### src/rtl/fp_mult_pipe.sv
// Three-stage pipelined floating-point multiplier: unpack/classify, mantissa product, normalise/round/pack.
// Round to nearest even; subnormal inputs are treated as zero and no subnormal result is produced.
module fp_mult_pipe #(
    parameter int EXP_W = 8,
    parameter int MAN_W = 23
) (
    input  logic                 clk,
    input  logic                 rst,
    input  logic                 in_valid,
    output logic                 in_ready,
    input  logic [EXP_W+MAN_W:0] a,
    input  logic [EXP_W+MAN_W:0] b,
    output logic                 out_valid,
    input  logic                 out_ready,
    output logic [EXP_W+MAN_W:0] result,
    output logic [3:0]           flags
);
    localparam int W  = 1 + EXP_W + MAN_W;
    localparam int PW = 2 * MAN_W + 2;
    localparam int SW = EXP_W + 2;

    localparam logic [EXP_W-1:0]     EXP_ONES = '1;
    localparam logic signed [SW-1:0] BIAS     = {3'b000, {(EXP_W-1){1'b1}}};
    localparam logic signed [SW-1:0] EXP_OVF  = {2'b00, {EXP_W{1'b1}}};
    localparam logic [W-1:0]         QNAN     = {1'b0, {EXP_W{1'b1}}, 1'b1, {(MAN_W-1){1'b0}}};

    typedef enum logic [2:0] {
        K_NORM,
        K_ZERO,
        K_INF,
        K_NAN,
        K_INVALID
    } kind_e;

    logic advance;
    logic v1_q, v2_q, v3_q;

    kind_e                 s1_kind_d, s1_kind_q, s2_kind_q;
    logic                  s1_sign_d, s1_sign_q, s2_sign_q;
    logic signed [SW-1:0]  s1_exp_d, s1_exp_q, s2_exp_q;
    logic [MAN_W:0]        s1_ma_d, s1_ma_q, s1_mb_d, s1_mb_q;
    logic [PW-1:0]         s2_prod_d, s2_prod_q;
    logic [W-1:0]          result_d, result_q;
    logic [3:0]            flags_d, flags_q;

    // The whole pipe moves as one; a stalled output freezes every stage behind it.
    assign advance   = !v3_q || out_ready;
    assign in_ready  = advance;
    assign out_valid = v3_q;
    assign result    = result_q;
    assign flags     = flags_q;

    // ---------------- stage 1: unpack / classify ----------------
    logic [EXP_W-1:0] a_exp, b_exp;
    logic [MAN_W-1:0] a_frac, b_frac;
    logic             a_zero, b_zero, a_inf, b_inf, a_nan, b_nan;

    assign a_exp  = a[W-2:MAN_W];
    assign b_exp  = b[W-2:MAN_W];
    assign a_frac = a[MAN_W-1:0];
    assign b_frac = b[MAN_W-1:0];
    assign a_zero = (a_exp == '0);
    assign b_zero = (b_exp == '0);
    assign a_inf  = (a_exp == EXP_ONES) && (a_frac == '0);
    assign b_inf  = (b_exp == EXP_ONES) && (b_frac == '0);
    assign a_nan  = (a_exp == EXP_ONES) && (a_frac != '0);
    assign b_nan  = (b_exp == EXP_ONES) && (b_frac != '0);

    always_comb begin
        // NOTE: every always_comb output gets a default first so no path can infer a latch.
        s1_kind_d = K_NORM;
        if (a_nan || b_nan)
            s1_kind_d = K_NAN;
        else if ((a_inf && b_zero) || (a_zero && b_inf))
            s1_kind_d = K_INVALID;
        else if (a_inf || b_inf)
            s1_kind_d = K_INF;
        else if (a_zero || b_zero)
            s1_kind_d = K_ZERO;
    end

    assign s1_sign_d = a[W-1] ^ b[W-1];
    assign s1_exp_d  = {2'b00, a_exp} + {2'b00, b_exp} - BIAS;
    assign s1_ma_d   = {1'b1, a_frac};
    assign s1_mb_d   = {1'b1, b_frac};

    // ---------------- stage 2: mantissa product ----------------
    assign s2_prod_d = {{(MAN_W+1){1'b0}}, s1_ma_q} * {{(MAN_W+1){1'b0}}, s1_mb_q};

    // ---------------- stage 3: normalise / round / pack ----------------
    logic                 top, guard_b, sticky, round_up, carry, ovf, unf;
    logic [MAN_W-1:0]     frac_t;
    logic [MAN_W:0]       frac_sum;
    logic signed [SW-1:0] exp_r;

    // Product lies in [1,4); a set top bit means one extra right shift of the binary point.
    assign top      = s2_prod_q[PW-1];
    assign frac_t   = top ? s2_prod_q[PW-2:MAN_W+1] : s2_prod_q[PW-3:MAN_W];
    assign guard_b  = top ? s2_prod_q[MAN_W] : s2_prod_q[MAN_W-1];
    assign sticky   = top ? |s2_prod_q[MAN_W-1:0] : |s2_prod_q[MAN_W-2:0];
    assign round_up = guard_b & (sticky | frac_t[0]);
    assign frac_sum = {1'b0, frac_t} + {{MAN_W{1'b0}}, round_up};
    assign carry    = frac_sum[MAN_W];
    assign exp_r    = s2_exp_q + {{(SW-1){1'b0}}, top} + {{(SW-1){1'b0}}, carry};
    assign ovf      = (exp_r >= EXP_OVF);
    assign unf      = exp_r[SW-1] || (exp_r == '0);

    always_comb begin
        result_d = '0;
        flags_d  = '0;
        case (s2_kind_q)
            K_NAN:     result_d = QNAN;
            K_INVALID: begin
                result_d = QNAN;
                flags_d  = 4'b1000;
            end
            K_INF:     result_d = {s2_sign_q, EXP_ONES, {MAN_W{1'b0}}};
            K_ZERO:    result_d = {s2_sign_q, {(W-1){1'b0}}};
            default: begin
                if (ovf) begin
                    result_d = {s2_sign_q, EXP_ONES, {MAN_W{1'b0}}};
                    flags_d  = 4'b0101;
                end else if (unf) begin
                    result_d = {s2_sign_q, {(W-1){1'b0}}};
                    flags_d  = 4'b0011;
                end else begin
                    result_d = {s2_sign_q, exp_r[EXP_W-1:0], frac_sum[MAN_W-1:0]};
                    flags_d  = {3'b000, guard_b | sticky};
                end
            end
        endcase
        // Bubbles leave clean zeros on the output instead of stale datapath contents.
        if (!v2_q) begin
            result_d = '0;
            flags_d  = '0;
        end
    end

    // ---------------- registers ----------------
    always_ff @(posedge clk) begin
        // NOTE: non-blocking updates so each stage samples its predecessor's pre-edge value.
        if (rst) begin
            v1_q     <= 1'b0;
            v2_q     <= 1'b0;
            v3_q     <= 1'b0;
            result_q <= '0;
            flags_q  <= '0;
        end else if (advance) begin
            v1_q     <= in_valid;
            v2_q     <= v1_q;
            v3_q     <= v2_q;
            result_q <= result_d;
            flags_q  <= flags_d;
        end
    end

    // NOTE: datapath registers are not reset; the valid bits alone decide whether they matter.
    always_ff @(posedge clk) begin
        if (advance) begin
            s1_kind_q <= s1_kind_d;
            s1_sign_q <= s1_sign_d;
            s1_exp_q  <= s1_exp_d;
            s1_ma_q   <= s1_ma_d;
            s1_mb_q   <= s1_mb_d;
            s2_kind_q <= s1_kind_q;
            s2_sign_q <= s1_sign_q;
            s2_exp_q  <= s1_exp_q;
            s2_prod_q <= s2_prod_d;
        end
    end

endmodule

### config.mk
export PLATFORM = ihp-sg13g2
export DESIGN_NAME = fp_mult_pipe
export DESIGN_NICKNAME = d
export VERILOG_FILES = /design/src/rtl/fp_mult_pipe.sv
export SDC_FILE = /design/constraint.sdc
export NUM_CORES = 2
export LEC_CHECK = 0
export BUFFER_PORTS_ARGS = -buffer_cell sg13g2_buf_2
export CAP_MARGIN = 20
export CORE_MARGIN = 25
export CORE_UTILIZATION = 30
export CTS_BUF_LIST = sg13g2_buf_4
export DETAILED_ROUTE_END_ITERATION = 6
export PLACE_DENSITY = 0.44
export RECOVER_POWER = 25
export SLEW_MARGIN = 20
export SYNTH_ARGS = -nofsm -noshare
export SYNTH_HDL_FRONTEND = slang
export SYNTH_SLANG_ARGS = --single-unit
export TNS_END_PERCENT = 100
### constraint.sdc
create_clock -name clk -period 9.8 [get_ports clk]
set_input_delay 1.47 -clock clk [delete_from_list [all_inputs] [get_ports clk]]
set_output_delay 1.47 -clock clk [all_outputs]
set_load 0.1 [all_outputs]
==> flow_summary.toml <==
[route]
wl_per_cell_um = 28.7
routed_wl_um = 177000
drc = 0
vias = 39819
drtAntennaViolNets = 0
vias_per_cell = 6.44
drtPass1Iterations = 5
first_iter_violations = 2240

[sta]
finalMaxSlewViolations = 0
finalClockSkew_ns = 0.0209
timing.setup.tns_ns = 0
fmax_ghz = 0.160
drv_fanout = 1
worstMarginPinSlew_ns = 0.738
slew_headroom = 0.706
setup_viol = 0
fin_crit_sh = 0.638
hold_viol = 0
rsz0062_at_grt = "false"
fin_crit_ns = 6.25

[worst_setup_path]
worstPathRequired_ns = 10.13
r2r-start = "s1_mb_q[5]$_DFFE_PP_"
start_kind = "register"
critPathMaxFanout = 8
max_stage_delay_ns = 0.42
cp-end-kind = "register"
rr_worst_depth = 30
rr_endpoint = "s2_prod_q[42]$_DFFE_PP_"
crit_type = "register to register"
slowest_stage = "xor2_1"
r2r_setup_slack_ns = 3.55
worst_ep_arrival_time_ns = 6.58

[cts]
post_cts.repair.setup_buffers = 0
numClockSinks = 161
cts_resized = 0
cts_root_buffer = "buf_4"
clk_latency_ns = 0.48
clkTransAtPathRegs_ns = 0.05
ctsHtreeMaxLevel = 5
hold_buffers = 0
cts_made_buffers = 49
cts_buffer_depth = 3
cts_tree = "done"

[floorplanning]
design.die.area_mm2 = 0.282
die_y_um = 531
die_w_um = 531
core_area_mm2 = 0.229
io_pins = 106
initial_core_util = 0.303
nWellTaps = 0
num_rows = 126

[global_route]
grt_usage = 0.0793
gr-usage-metal3 = 0.132
first_global_vias = 38751
grt_pass1_wl_um = 266000
grt_use_metal4 = 0.000674
antenna_found_initial = 0
grt-busiest-layer = "Metal2"
grt_remaining_overflow = 0
metal2_usage = 0.190
grt_max_degree = 17

[synthesis]
synth_cell_type_count = 40
synth_common_cells = "nand2_1, xnor2_1, o21ai_1, nor2_1, a21oi_1"
synthTopCellsByArea = "xnor2_1, dfrbpq_1, nand2_1"
synth.avg_cell_area_um2 = 11.4
postSynthCellCount = 6095
yosysSeqAreaShare = 0.114
synth_area_mm2 = 0.0694
yosysTopAreaCell = "xnor2_1"
synth_top_area_frac = 0.160
yosysWarningCount = 1
ys_ff_latch = 161
ys.flop_type = "dfrbpq_1"
yosysMostFrequentCell = "nand2_1"

[finish]
final_nets = 6253
n_fill_cell = 16244
drive_above_1_share = 0.0310
diodes = 0
syn_to_final_growth_pct = -3.09

[worst_hold_path]
whs_path_depth = 2
hp-class = "register to register"
min_to = "s2_exp_q[7]$_DFFE_PP_"
hp-start = "s1_exp_q[7]$_DFFE_PP_"

[placement]
post-dp-hpwl_um = 152000
gp_routability_congestion = 0.492
port_buffers = 105

[run]
maxCapViolations = 0

[outcome]
status = "complete, but fails checks"
violations = "max-fanout violations"
critical path: cells and delay by family (launching register included):
kind,cells,cell delay (ns)
buf+inv,2,0.59
compound gates,12,2.22
simple gates,9,1.38
xor+xnor,7,1.50
flops,1,0.39
worst max path at each step:
stage | start | cells after the start | end | slack (ns)
floorplan | s1_ma_q[3]$_DFFE_PP_ | 34 | s2_prod_q[46]$_DFFE_PP_ | 5.66
global route | s1_mb_q[10]$_DFFE_PP_ | 33 | s2_prod_q[42]$_DFFE_PP_ | 2.86
global placement | s1_mb_q[7]$_DFFE_PP_ | 34 | s2_prod_q[42]$_DFFE_PP_ | 3.65
CTS | s1_mb_q[10]$_DFFE_PP_ | 33 | s2_prod_q[42]$_DFFE_PP_ | 3.51
finish | s1_mb_q[5]$_DFFE_PP_ | 30 | s2_prod_q[42]$_DFFE_PP_ | 3.55
detailed placement | s1_mb_q[10]$_DFFE_PP_ | 33 | s2_prod_q[42]$_DFFE_PP_ | 3.62
routing by layer:
metal | up-vias | wire length (µm)
Metal1 | 20533 | -
Metal2 | 18446 | 91200
Metal4 | 6 | 5660
Metal3 | 834 | 80400
Metal5 | - | 8
cell usage in the layout (no fill, tap or decap), drive strengths merged, types with 143 or more instances in the layout:
cell type  count
a21o         153
inv          174
a21oi        436
xor2         255
buf          584
dfrbpq       161
and2         183
a22oi        193
or2          143
nand2        928
nor2         462
tiehi        161
nand3        149
o21ai        646
xnor2        763
final cells by class:
class	instances	area [µm²]	area share
Multi-Input combinational cell	5104	52500	0.780
Timing Repair Buffer	535	4070	0.0605
Tie cell	161	1170	0.0174
Clock buffer	49	711	0.0106
Clock inverter	1	5.44	0.0000809
Sequential cell	161	7890	0.117
Inverter	173	947	0.0141
through the flow:
stage	worst slack (ns)	cell area (µm²)	util	hold slack (ns)	instances
floorplan	5.66	70600	-	0.262	6255
global placement	3.65	66600	0.291	0.272	6134
detailed placement	3.62	66600	0.291	0.278	6134
CTS	3.51	67300	0.294	0.289	6184
global route	2.86	67300	0.294	0.301	6184
finish	3.55	67300	0.294	0.284	6184
cells by family (layout without fill, tap and decap cells):
| group | Yosys count | in the layout | synth area share |
|---|---|---|---|
| simple gates | 2494 | 2494 | 0.305 |
| xor+xnor | 1018 | 1018 | 0.213 |
| mux | 75 | 75 | 0.0199 |
| compound gates | 1517 | 1517 | 0.219 |
| flops | 161 | 161 | 0.114 |
| other cells | 1 | 161 | 0.000105 |
| buf+inv | 829 | 758 | 0.130 |
state kept, by name, summed over array words and instances (netlist names):
| name | cells |
|---|---|
| s1_ma_q | 23 |
| result | 32 |
| s1_kind_q | 3 |
| s1_sign_q | 1 |
| flags | 4 |
| s2_exp_q | 10 |
| v2_q | 1 |
| s2_prod_q | 48 |
| s2_sign_q | 1 |
| s1_mb_q | 23 |
| out_valid | 1 |
| s1_exp_q | 10 |
| s2_kind_q | 3 |
| v1_q | 1 |
Power is not shown: default switching activity piles up to over one toggle a cycle in this logic, so the estimate is an artifact.
